[src/rtl/kb_pkg.sv]
// Shared definitions for the 4x4 keypad matrix scanner.
// Contents: matrix geometry, KB code field layout, FSM state encoding and a
// snapshot decoder that reports "exactly one key down" plus that key's index.
package kb_pkg;

  localparam int NUM_ROWS = 4;
  localparam int NUM_COLS = 4;
  localparam int NUM_KEYS = NUM_ROWS * NUM_COLS;
  localparam int ROW_W    = $clog2(NUM_ROWS);
  localparam int COL_W    = $clog2(NUM_COLS);

  // KB code: [7:4] always zero, [3:0] = col*4 + row
  localparam int KB_W     = 8;
  localparam int KB_IDX_W = 4;
  localparam int KB_PAD_W = KB_W - KB_IDX_W;

  typedef enum logic {
    IDLE = 1'b0,
    HELD = 1'b1
  } kb_state_e;

  typedef struct packed {
    logic                one_hot;
    logic [KB_IDX_W-1:0] idx;
  } key_decode_t;

  // idx is only meaningful when one_hot is set
  function automatic key_decode_t decode_keys(input logic [NUM_KEYS-1:0] snap);
    key_decode_t res;
    int unsigned cnt;
    res = '0;
    cnt = 0;
    for (int i = 0; i < NUM_KEYS; i++) begin
      if (snap[i]) begin
        cnt++;
        res.idx = KB_IDX_W'(i);
      end
    end
    res.one_hot = (cnt == 1);
    return res;
  endfunction

endpackage

[src/rtl/kb_matrix_scanner_timer.sv]
// Column scan timer for the keypad matrix.
// Drives one column low at a time for SCAN_DIV cycles each, cycling 0..3.
// Ports:
//   clk, rst      : clock, asynchronous active-low reset
//   col_idx       : column currently driven
//   col_out       : active-low one-hot column drive (registered)
//   sample_stb    : last dwell cycle of the current column
//   scan_end_stb  : last dwell cycle of the last column (end of full scan)
module kb_scan_timer
  import kb_pkg::*;
#(
  parameter int SCAN_DIV = 1000
) (
  input  logic             clk,
  input  logic             rst,
  output logic [COL_W-1:0] col_idx,
  output logic [3:0]       col_out,
  output logic             sample_stb,
  output logic             scan_end_stb
);

  localparam int CNT_W = $clog2(SCAN_DIV);
  localparam logic [CNT_W-1:0] DWELL_LAST = CNT_W'(SCAN_DIV - 1);
  localparam logic [COL_W-1:0] COL_LAST   = COL_W'(NUM_COLS - 1);

  logic [CNT_W-1:0] dwell_q, dwell_d;
  logic [COL_W-1:0] col_q, col_d;
  logic [3:0]       col_out_q, col_out_d;

  always_comb begin
    dwell_d   = dwell_q + 1'b1;
    col_d     = col_q;
    if (dwell_q == DWELL_LAST) begin
      dwell_d = '0;
      col_d   = (col_q == COL_LAST) ? '0 : col_q + 1'b1;
    end
    // registered so the drive changes in the same edge as col_q
    col_out_d = ~(4'b0001 << col_d);
  end

  always_ff @(posedge clk or negedge rst) begin
    if (!rst) begin
      dwell_q   <= '0;
      col_q     <= '0;
      col_out_q <= 4'b1110;
    end else begin
      dwell_q   <= dwell_d;
      col_q     <= col_d;
      col_out_q <= col_out_d;
    end
  end

  assign col_idx      = col_q;
  assign col_out      = col_out_q;
  assign sample_stb   = (dwell_q == DWELL_LAST);
  assign scan_end_stb = sample_stb && (col_q == COL_LAST);

endmodule

[src/rtl/kb_matrix_scanner.sv]
// 4x4 active-low keypad scanner with debounce and valid/ack key-code output.
// Ports:
//   clk, rst   : clock, asynchronous active-low reset
//   row_in     : keypad rows, active-low, asynchronous
//   col_out    : keypad column drive, active-low one-hot
//   kb_ack     : consumer has taken KB
//   KB         : key code {4'b0, col*4+row}
//   kb_valid   : KB holds an unconsumed code
//   kb_overrun : sticky, an unacked code was overwritten
module kb_matrix_scanner
  import kb_pkg::*;
#(
  parameter int SCAN_DIV       = 1000,
  parameter int DEBOUNCE_SCANS = 4
) (
  input  logic            clk,
  input  logic            rst,
  input  logic [3:0]      row_in,
  output logic [3:0]      col_out,
  input  logic            kb_ack,
  output logic [KB_W-1:0] KB,
  output logic            kb_valid,
  output logic            kb_overrun
);

  localparam logic [3:0] DEB_CNT = 4'(DEBOUNCE_SCANS);
  localparam logic [3:0] DEB_M1  = 4'(DEBOUNCE_SCANS - 1);

  logic [COL_W-1:0] col_idx;
  logic             sample_stb;
  logic             scan_end_stb;

  kb_scan_timer #(
    .SCAN_DIV(SCAN_DIV)
  ) u_timer (
    .clk         (clk),
    .rst         (rst),
    .col_idx     (col_idx),
    .col_out     (col_out),
    .sample_stb  (sample_stb),
    .scan_end_stb(scan_end_stb)
  );

  logic [3:0]          sync1_q, sync2_q;
  logic [NUM_KEYS-1:0] snap_q, snap_d, snap_full;
  logic [NUM_KEYS-1:0] prev_snap_q, prev_snap_d;
  logic [3:0]          stable_cnt_q, stable_cnt_d;
  logic                evt_q, evt_d;
  kb_state_e           state_q, state_d;
  logic [KB_IDX_W-1:0] kb_idx_q, kb_idx_d;
  logic                valid_q, valid_d;
  logic                overrun_q, overrun_d;
  logic                emit;
  key_decode_t         dec;

  // Working snapshot with the current column's sample merged in, so the
  // end-of-scan compare already sees column 3 of this scan.
  always_comb begin
    snap_full = snap_q;
    for (int r = 0; r < NUM_ROWS; r++) begin
      snap_full[{col_idx, ROW_W'(r)}] = ~sync2_q[r];
    end
    snap_d = sample_stb ? snap_full : snap_q;
  end

  // Debounce: stable event pulses once, on the scan where the count of
  // consecutive identical snapshots first reaches DEBOUNCE_SCANS.
  always_comb begin
    prev_snap_d  = prev_snap_q;
    stable_cnt_d = stable_cnt_q;
    evt_d        = 1'b0;
    if (scan_end_stb) begin
      if (snap_full == prev_snap_q) begin
        if (stable_cnt_q != DEB_CNT) begin
          stable_cnt_d = stable_cnt_q + 1'b1;
        end
        evt_d = (stable_cnt_q == DEB_M1);
      end else begin
        prev_snap_d  = snap_full;
        stable_cnt_d = 4'd1;
        evt_d        = (DEB_CNT == 4'd1);
      end
    end
  end

  // prev_snap_q holds the stable snapshot while evt_q is high
  assign dec = decode_keys(prev_snap_q);

  always_comb begin
    state_d = state_q;
    emit    = 1'b0;
    if (evt_q) begin
      if (state_q == IDLE) begin
        if (dec.one_hot) begin
          emit    = 1'b1;
          state_d = HELD;
        end
      end else if (prev_snap_q == '0) begin
        state_d = IDLE;
      end
    end
  end

  // A new code always wins over a same-cycle ack; overrun only when the
  // previous code is still unacked.
  always_comb begin
    kb_idx_d  = kb_idx_q;
    valid_d   = valid_q;
    overrun_d = overrun_q;
    if (emit) begin
      kb_idx_d = dec.idx;
      valid_d  = 1'b1;
      if (valid_q && !kb_ack) begin
        overrun_d = 1'b1;
      end
    end else if (valid_q && kb_ack) begin
      valid_d = 1'b0;
    end
  end

  always_ff @(posedge clk or negedge rst) begin
    if (!rst) begin
      sync1_q      <= 4'hF;
      sync2_q      <= 4'hF;
      snap_q       <= '0;
      prev_snap_q  <= '0;
      stable_cnt_q <= '0;
      evt_q        <= 1'b0;
      state_q      <= IDLE;
      kb_idx_q     <= '0;
      valid_q      <= 1'b0;
      overrun_q    <= 1'b0;
    end else begin
      sync1_q      <= row_in;
      sync2_q      <= sync1_q;
      snap_q       <= snap_d;
      prev_snap_q  <= prev_snap_d;
      stable_cnt_q <= stable_cnt_d;
      evt_q        <= evt_d;
      state_q      <= state_d;
      kb_idx_q     <= kb_idx_d;
      valid_q      <= valid_d;
      overrun_q    <= overrun_d;
    end
  end

  assign KB         = {KB_PAD_W'(0), kb_idx_q};
  assign kb_valid   = valid_q;
  assign kb_overrun = overrun_q;

endmodule
[config.mk]
export PLATFORM = ihp-sg13g2
export DESIGN_NAME = kb_matrix_scanner
export DESIGN_NICKNAME = d
export VERILOG_FILES = /design/src/rtl/kb_pkg.sv /design/src/rtl/kb_matrix_scanner_timer.sv /design/src/rtl/kb_matrix_scanner.sv
export SDC_FILE = /design/constraint.sdc
export NUM_CORES = 1
export LEC_CHECK = 0
export BUFFER_PORTS_ARGS = -buffer_cell sg13g2_buf_4
export CORE_MARGIN = 22
export CORE_UTILIZATION = 62
export CTS_BUF_LIST = sg13g2_buf_4 sg13g2_buf_8
export DETAILED_ROUTE_END_ITERATION = 6
export PLACE_DENSITY = 0.85
export RECOVER_POWER = 50
export SYNTH_ARGS = -nofsm -noshare
export SYNTH_HDL_FRONTEND = slang
export SYNTH_SLANG_ARGS = --single-unit
export TNS_END_PERCENT = 5
[constraint.sdc]
create_clock -name clk -period 2.9 [get_ports clk]
set_input_delay 0.29 -clock clk [delete_from_list [all_inputs] [get_ports clk]]
set_output_delay 0.29 -clock clk [all_outputs]
set_load 0.01 [all_outputs]
==> results of run 1 <==
[critical path, stage by stage, from the launching register on]
cell and delay (ns):
dfrbpq_1 0.24, xor2_1 0.20, xnor2_1 0.30, xor2_1 0.40, xnor2_1 0.30, a21oi_1 0.15
nor2_1 0.10, xor2_1 0.13, a221oi_1 0.11, nor4_2 0.36, mux2_1 0.23
[flip-flops by register name, summed over array words and instances (netlist names), 2 cells and up]
signal and count:
kb_idx_q 4, prev_snap_q 16, snap_q 16, stable_cnt_q 4, sync1_q 4, sync2_q 4, u_timer.col_idx 2, u_timer.col_out 4
u_timer.dwell_q 10
[cells by family after synthesis]
kind of cell	Yosys count	synth area share (%)
AND/OR/NAND/NOR	128	16.20
flip-flops	68	47.21
buffers and inverters	64	6.454
AO/OA/AOI/OAI	59	8.329
multiplexers	50	12.86
XOR/XNOR	43	8.846
other	1	0.1029
[cell usage in the layout, fill, tap and decap left out]
| cell type | netlist | layout |
|---|---|---|
| dfrbpq_1 | 68 | 68 |
| xnor2_1 | 26 | 26 |
| buf_8 | 2 | 16 |
| nor4_1 | 9 | 9 |
| buf_4 | 0 | 12 |
| nand2_1 | 24 | 24 |
| nand3_1 | 9 | 9 |
| a21o_1 | 6 | 6 |
| or2_1 | 8 | 8 |
| nor3_1 | 21 | 21 |
| nor4_2 | 1 | 1 |
| inv_1 | 26 | 38 |
| nand2b_1 | 7 | 7 |
| or4_1 | 1 | 1 |
| mux2_1 | 50 | 50 |
| dlygate4sd2_1 | 0 | 4 |
| and2_1 | 5 | 5 |
| nand3b_1 | 1 | 1 |
| nor2_1 | 25 | 25 |
| nor2b_1 | 7 | 7 |
| tielo | 1 | 4 |
| a221oi_1 | 4 | 4 |
| buf_1 | 33 | 27 |
| xor2_1 | 17 | 17 |
| and4_1 | 2 | 2 |
| o21ai_1 | 27 | 27 |
| a22oi_1 | 5 | 5 |
| and3_1 | 4 | 4 |
| nand4_1 | 4 | 4 |
| a21oi_1 | 17 | 17 |
[power groups by stage]
stage                     logic (mW)  clock network [mW]  registers (mW)
after global routing          0.0296               0.736            1.27
final                         0.0271               0.688            1.27
after floorplan               0.0102                   0            1.28
after CTS                     0.0279               0.699            1.27
after detailed placement      0.0278                   0            1.28
after global placement        0.0273                   0            1.28
[how the worst max path moves through the flow]
| stage | start | end | slack, ns | cells after the start |
|---|---|---|---|---|
| floorplan | prev_snap_q[3]$_DFFE_PN0P_ | kb_idx_q[3]$_DFFE_PN0P_ | 0.68 | 11 |
| global placement | prev_snap_q[3]$_DFFE_PN0P_ | kb_idx_q[0]$_DFFE_PN0P_ | 0.47 | 10 |
| detailed placement | prev_snap_q[3]$_DFFE_PN0P_ | kb_idx_q[3]$_DFFE_PN0P_ | 0.29 | 10 |
| CTS | prev_snap_q[3]$_DFFE_PN0P_ | kb_idx_q[3]$_DFFE_PN0P_ | 0.28 | 10 |
| global route | prev_snap_q[2]$_DFFE_PN0P_ | kb_idx_q[1]$_DFFE_PN0P_ | 0.06 | 10 |
| finish | prev_snap_q[2]$_DFFE_PN0P_ | kb_idx_q[3]$_DFFE_PN0P_ | 0.24 | 10 |
[cell type report]
cell class	count	area (µm²)	area share, %
Sequential cell	68	3331	43.63
Inverter	26	141.5	1.854
Clock buffer	17	391.9	5.133
Tie cell	4	29.03	0.3802
Clock inverter	12	65.32	0.8555
Timing Repair Buffer	42	413.7	5.418
Multi-Input combinational cell	280	3262	42.73
[routing by layer]
metal	up-vias	GRT usage, %
Metal1	1508	-
Metal2	1342	18.85
Metal3	89	9.929
Metal4	2	0
Metal5	-	0
[metrics by stage]
step | hold WS [ns] | instances | total power, mW
2_1_floorplan | 0.1836 | 416 | 1.288
3_3_place_gp | 0.1847 | 420 | 1.306
3_5_place_dp | 0.1860 | 420 | 1.307
4_1_cts | 0.06708 | 449 | 1.993
5_1_grt | 0.1551 | 449 | 2.032
6_report | 0.1835 | 449 | 1.982
==> reports/metrics.cfg, run 1 <==
[global_route]
grt-ovfl-total=0
grt_pass1_wl_um=17840
grt_max_degree=17
grt_usage_pct=6.913
grt_pass1_vias=2934
grt_antenna_before_repair=0

[hold_path]
whs_path_depth=2
min_delay_worst_endpoint=sync1_q[2]$_DFF_PN1_
min_path_type=in -> reg
min_from=row_in[2]

[cts]
htreeDepth=4
numCtsBuffers=17
cts_resized=0
cts-root-buf=buf_4
holdBufCountCts=0
clock_latency_ns=0.33
cts_setup_buffers=0
clk_pin_slew_worst_paths_ns=0.03
cts_sinks=68
cts_tree=built
clockBufferDepth=2

[power]
clkPwrFrac_pct=34.7
p_sw_share_pct=14.23
power_density_nw_per_um2=259.5
p_comb_share_pct=1.4
vdd_ir_drop_max_v=0.002207
seqPwrFrac_pct=63.9
switchingPower_mw=0.2820
p_int_mw=1.699
power.leakage_nw=276.8

[worst_setup_path]
reg2reg_slack_ns=0.24
r2r_start=prev_snap_q[2]$_DFFE_PN0P_
critPathMaxFanout=8
worstSetupPathType=reg -> reg
worstPathArrival_ns=2.87
reg2reg_depth=10
r2r_end=kb_idx_q[3]$_DFFE_PN0P_
required_ns=3.11
endpoint_kind=register
start_kind=register

[logic_synthesis]
ys.flop_type=dfrbpq_1
synth_warnings=1
netlist_area_um2=7056
ys_ff_latch=68
yosysSeqAreaShare_pct=47.21
yosysMostFrequentCell=dfrbpq_1
synth_common_cells=dfrbpq_1, mux2_1, buf_1, o21ai_1
synth_top_cell_area_share_pct=47.21
synth_cell_types=29
syn_inst=413
synth_largest_area_cell=dfrbpq_1
synthTopCellsByArea=dfrbpq_1, mux2_1, xnor2_1, xor2_1, o21ai_1
syn_area_per_cell_um2=17.09

[finish]
stdcell_area_um2=7635
layout-drive-gt1-share_pct=6.459
area_growth_pct=8.203
n_fill_cell=512
num_antenna_cells=0
post-route-util_pct=67.70
finalNetCount=446

[sta]
tightest_slew_ns=0.4619
drv_fanout=1
rsz0062_at_grt=no
setup_viol=0
setup_slack_ns=0.2419
tns_ns=0
slew-limit-headroom_pct=81.58
fmax_mhz=376.2
finClkSkew_ns=0.005339
fin_crit_ns=2.658
final_max_slew_viol_count=0
timing.final.crit_share_pct=91.66
hold_viol_final=0

[detailed_routing]
drt-metal2-wl_um=5944
dr.pass1.iters=4
wl_um=10850
wl_metal3_um=4503
postRouteAntennaNets=0
routed_via_density=6.550
wire_per_inst_um=24.16
wl_metal4_um=400
num_vias=2941
maxUsedRoutingLayer=Metal5
drtIter0Drc=149
drc=0

[placement]
routabilityCongestion=0.4970
place_area_um2=7185
place_ws_ns=0.2925
hpwl_um=8222
port_buffers=16

[run_status]
status=complete, but fails checks
violations=max-fanout violations

[job]
maxCapViolCount=0

[floorplan]
fp.dieArea_um2=22700
ios=21
die_x_um=150.7
std_cell_rows=28
start_util_pct=62.56
tapcell.inserted=0
chipHeight_um=150.7
core_area_um2=11280

Power figures use the tool's default switching activity.
==> run 2: changes to the inputs <==
Settings changed: ABC_AREA set to 1, CORE_ASPECT_RATIO set to 1.75, CORE_UTILIZATION 62 to 61.
==> reports/metrics.cfg, run 2 <==
[run_status]
status=complete, but fails checks
violations=max-fanout violations

[worst_setup_path]
critPathMostFrequentCell=nand3_1
cp_slowest_stage_delay_ns=0.25
crit_chain=inv_4 -> nand2_2 -> nand3_1 -> nand3_1 -> nand3_1 -> nand2_1 -> nand2_2 -> nand3_1 -> nand3_1 -> nand3_1 -> nand3_1 -> o21ai_1 -> xnor2_1 -> nand3_1 -> nor2_2 -> nand2_2 -> nand2_1 -> nand2_1
required_ns=3.11
worstPathArrival_ns=2.56
start_kind=register
endpoint_kind=register
critPathMaxFanout=6
worstSetupPathType=reg -> reg
slowest_stage=dfrbpq_1

[placement]
place_ws_ns=0.5600
hpwl_um=8893
port_buffers=16
routabilityCongestion=0.4986

[floorplan]
chipHeight_um=179.6
tapcell.inserted=0
fp.dieArea_um2=21810
std_cell_rows=35
core_area_um2=10220
die_x_um=121.5
start_util_pct=62.66
ios=21

[sta]
hold_viol_final=0
fin_crit_ns=2.350
setup_viol=0
setup_slack_ns=0.5495
finClkSkew_ns=0.006649
timing.final.crit_share_pct=81.05
tightest_slew_ns=0.3173
fmax_mhz=425.4
rsz0062_at_grt=no
slew-limit-headroom_pct=87.35
final_max_slew_viol_count=0
drv_fanout=1
tns_ns=0

[detailed_routing]
routed_via_density=6.115
wl_metal4_um=1156
postRouteAntennaNets=0
wire_per_inst_um=22.31
wl_metal3_um=3670
drc=0
drtIter0Drc=199
dr.pass1.iters=4
num_vias=3027
wl_um=11050
drt-metal2-wl_um=6218

[global_route]
grt-ovfl-total=0
grt_antenna_before_repair=0
grt_max_degree=17
grt_usage_pct=7.651
grt_pass1_vias=2831
grt_pass1_wl_um=17890

[logic_synthesis]
syn_inst=439
ys.flop_type=dfrbpq_1
synth_largest_area_cell=dfrbpq_1
synth_warnings=1
yosysMostFrequentCell=nand2_1
synth_cell_types=27
yosysSeqAreaShare_pct=52.00
syn_area_per_cell_um2=14.59
synth_top_cell_area_share_pct=52.00
netlist_area_um2=6407
synthTopCellsByArea=dfrbpq_1, nand2_1, o21ai_1, inv_1, nor2_1
synth_common_cells=nand2_1, dfrbpq_1, inv_1, o21ai_1, nor2_1
ys_ff_latch=68

[cts]
holdBufCountCts=0
clk_pin_slew_worst_paths_ns=0.03
clockBufferDepth=2
clock_latency_ns=0.34
cts-root-buf=buf_4
cts_resized=0
numCtsBuffers=17
cts_sinks=68
cts_setup_buffers=0
htreeDepth=4
cts_tree=built

[finish]
layout-drive-gt1-share_pct=7.879
final_cell_mix=nand2_1, inv_1, dfrbpq_1
area_growth_pct=11.89
reg_top3=prev_snap_q: 16 flops, snap_q: 16 flops, u_timer.dwell_q: 10 flops
num_antenna_cells=0
final_common_cell=nand2_1
n_fill_cell=491
finalNetCount=492

[power]
vdd_ir_drop_max_v=0.002637
power.leakage_nw=231.2
power_density_nw_per_um2=276.1

[hold_path]
min_path_type=in -> reg

[job]
maxCapViolCount=0

[run 2: changes by cell type in the layout (fill, tap and decap cells not counted), moves of 7 or more]
cell | previous run | this run
nand2_1 | 24 | 87
mux2_1 | 50 | 2
inv_1 | 38 | 77
o21ai_1 | 27 | 50
xor2_1 | 17 | 2
nand3_1 | 9 | 23
nor3_1 | 21 | 8
nor2_1 | 25 | 36
xnor2_1 | 26 | 16
nand2_2 | 0 | 8
or2_1 | 8 | 0
buf_1 | 27 | 20
[run 2: kinds of logic (layout without fill, tap and decap cells)]
family          after synthesis  count (layout)  synth area share, %
compound gates               81              81                11.89
xor+xnor                     18              18                4.078
buf+inv                      78             131                7.052
flops                        68              68                52.00
other cells                   1               4               0.1133
mux                           2               2               0.5664
simple gates                191             191                24.30
[run 2: critical path: cells and delay by family, from the launching register on]
family | cells | cell delay [ns]
AO/OA/AOI/OAI | 1 | 0.15
XOR/XNOR | 1 | 0.12
AND/OR/NAND/NOR | 15 | 1.67
buffers and inverters | 1 | 0.05
flip-flops | 1 | 0.25
[run 2: cell type report]
class                   instances  area (µm²)  share of cell area (%)
clock buffers                  17       391.9                   5.467
multi-input cells             292        2616                   36.50
flip-flops and latches         68        3331                   46.47
inverters                      67       372.0                   5.189
tie cells                       4       29.03                  0.4050
repair buffers                 35       362.9                   5.062
clock inverters                12       65.32                  0.9112
[run 2: power by group]
| group | internal [mW] | switching [mW] | total, mW |
|---|---|---|---|
| clock | 0.428 | 0.259 | 0.687 |
| sequential | 1.26 | 0.00148 | 1.27 |
| combinational | 0.00735 | 0.0199 | 0.0273 |
[run 2: layer usage]
layer,vias up,part of all wire [%],GRT usage [%]
Metal3,138,33,9.062
Metal1,1563,-,-
Metal4,0,10,0.8879
Metal2,1326,56,22.49
Metal5,-,0,0
[run 2: final timing paths]
| path | startpoint | to | slack (ns) | cells past startpoint |
|---|---|---|---|---|
| max | prev_snap_q[1]$_DFFE_PN0P_ | kb_idx_q[3]$_DFFE_PN0P_ | 0.55 | 18 |
| min | kb_ack | kb_valid$_DFFE_PN0P_ | 0.17 | 3 |
| max reg2reg | prev_snap_q[1]$_DFFE_PN0P_ | kb_idx_q[3]$_DFFE_PN0P_ | 0.55 | 18 |
| min reg2reg | sync1_q[3]$_DFF_PN1_ | sync2_q[3]$_DFF_PN1_ | 0.19 | 0 |
| max in group asynchronous | rst | prev_snap_q[5]$_DFFE_PN0P_ | 1.87 | 4 |
| min in group asynchronous | rst | stable_cnt_q[0]$_DFFE_PN0P_ | 0.26 | 1 |
[run 2: through the flow]
stage | instance area, µm² | instances | utilization (%) | total power [mW] | hold slack [ns]
after global placement | 6719 | 466 | 65.71 | 1.306 | 0.1847
after detailed placement | 6719 | 466 | 65.71 | 1.306 | 0.1842
after floorplan | 6428 | 442 | - | 1.286 | 0.1836
after CTS | 7176 | 495 | 70.19 | 1.988 | 0.05856
final | 7169 | 495 | 70.12 | 1.979 | 0.1748
after global routing | 7169 | 495 | 70.12 | 2.028 | 0.1473
==> run 3: changes to the inputs <==
Settings changed: CORE_UTILIZATION 61 to 56, PLACE_DENSITY 0.85 to 0.82.
Clock period 2.9 ns to 2.09 ns, I/O delays scaled along.
==> reports/metrics.cfg, run 3 (synthesis gave the netlist of run 2 again) <==
[detailed_routing]
drc=0
num_vias=3097
dr.pass1.iters=4
wl_um=11120
routed_via_density=5.956
drtIter0Drc=220
postRouteAntennaNets=0
wire_per_inst_um=21.39

[sta]
fmax_mhz=469.3
setup_slack_ns=-0.04104
fin_crit_ns=2.131
drv_fanout=1
tightest_slew_ns=0.3247
finClkSkew_ns=0.004962
slew-limit-headroom_pct=87.05
rsz0062_at_grt=yes
hold_viol_final=0
timing.final.crit_share_pct=102.0
final_max_slew_viol_count=0
setup_viol=4

[cts]
holdBufCountCts=0
clock_latency_ns=0.23
htreeDepth=4
numCtsBuffers=17
cts_tree=built
clockBufferDepth=2
cts_sinks=68
cts-root-buf=buf_8
clk_pin_slew_worst_paths_ns=0.03

[finish]
reg_top3=prev_snap_q: 16 flops, snap_q: 16 flops, u_timer.dwell_q: 10 flops
num_antenna_cells=0
area_growth_pct=16.09
final_common_cell=nand2_1
layout-drive-gt1-share_pct=10.96
stdcell_area_um2=7437
finalNetCount=517
n_fill_cell=585
final_cell_mix=nand2_1, inv_1, dfrbpq_1

[floorplan]
std_cell_rows=37
die_x_um=124.9
chipHeight_um=185.5
tapcell.inserted=0
core_area_um2=11280
ios=21
fp.dieArea_um2=23160
start_util_pct=56.81

[hold_path]
min_path_type=reg -> reg

[global_route]
grt-ovfl-total=0
grt_pass1_vias=2927
grt_max_degree=17
grt_pass1_wl_um=18170
grt_usage_pct=7.256
grt_antenna_before_repair=0

[worst_setup_path]
worstSetupPathType=reg -> reg
endpoint_kind=register
worstPathArrival_ns=2.23
required_ns=2.19
critPathMaxFanout=6
start_kind=register

[placement]
place_area_um2=6882
routabilityCongestion=0.4999
port_buffers=16
hpwl_um=8836

[job]
maxCapViolCount=0

[power]
power_density_nw_per_um2=371.4
power_mw=2.762
power.leakage_nw=278.5
vdd_ir_drop_max_v=0.006489

[run_status]
violations=max-fanout violations, negative setup slack
status=complete, but fails checks

-- run 3: path summary, 6_finish.rpt --
path / cells after the start / slack, ns / endpoint / start
max: 22 / -0.04 / kb_idx_q[3]$_DFFE_PN0P_ / prev_snap_q[0]$_DFFE_PN0P_
min: 0 / 0.19 / sync2_q[1]$_DFF_PN1_ / sync1_q[1]$_DFF_PN1_
max reg2reg: 22 / -0.04 / kb_idx_q[3]$_DFFE_PN0P_ / prev_snap_q[0]$_DFFE_PN0P_
min reg2reg: 0 / 0.19 / sync2_q[1]$_DFF_PN1_ / sync1_q[1]$_DFF_PN1_
max in group asynchronous: 4 / 1.15 / u_timer.dwell_q[2]$_DFF_PN0_ / rst
min in group asynchronous: 1 / 0.31 / stable_cnt_q[1]$_DFFE_PN0P_ / rst
-- run 3: what timing repair did --
item	CTS	global route
setup endpoints to repair	4	7
gates resized for setup	2	8
pin swaps	6	15
gates cloned	0	0
setup buffers	0	10
-- run 3: layout make-up --
| cell class | instances | area [µm²] | area share [%] |
|---|---|---|---|
| clock buffer | 17 | 401.0 | 5.392 |
| timing repair buffer | 60 | 591.5 | 7.953 |
| inverter | 67 | 373.8 | 5.026 |
| tie | 4 | 29.03 | 0.3903 |
| sequential | 68 | 3335 | 44.84 |
| clock inverter | 12 | 65.32 | 0.8783 |
| multi-input combinational | 292 | 2642 | 35.52 |
-- run 3: worst max-delay path, cell delays in order (launching register included) --
cell	delay, ns
dfrbpq_2	0.20
inv_2	0.05
nand2_2	0.04
nand2_1	0.06
nand2_1	0.06
nand3_1	0.12
nand3_1	0.10
nand2_1	0.08
nand2_2	0.05
nand3_1	0.11
nand2_1	0.08
nand2_2	0.06
nand3_1	0.08
nand3_1	0.15
nand3_1	0.12
buf_1	0.09
nor2b_1	0.03
nor2_1	0.06
nand3_1	0.09
nor2_2	0.13
buf_1	0.10
nand3_1	0.08
nand2_1	0.06
-- run 3: per-stage QoR --
stage / std cells / hold slack, ns / util (%) / worst slack [ns] / setup TNS (ns)
floorplan: 442 / 0.1836 / - / 0.1339 / 0
global placement: 481 / 0.1843 / 61.02 / 0.09866 / 0
finish: 520 / 0.1899 / 65.94 / -0.04104 / -0.09832
detailed placement: 481 / 0.1842 / 61.02 / -0.01919 / -0.03683
global route: 520 / 0.1765 / 65.94 / -0.2513 / -1.418
CTS: 510 / 0.08107 / 65.19 / 0.002979 / 0
-- run 3: power breakdown --
part	internal, mW	switching (mW)
Combinational	0.0109	0.0271
Sequential	1.76	0.00206
Clock	0.608	0.359
Total	2.37	0.388
-- run 3: layer usage --
layer / vias up / GRT usage (%) / wire length (µm)
Metal1: 1621 / - / -
Metal2: 1345 / 21.68 / 6361
Metal3: 131 / 8.631 / 3730
Metal4: 0 / 0.6457 / 1031
Metal5: - / 0 / 0
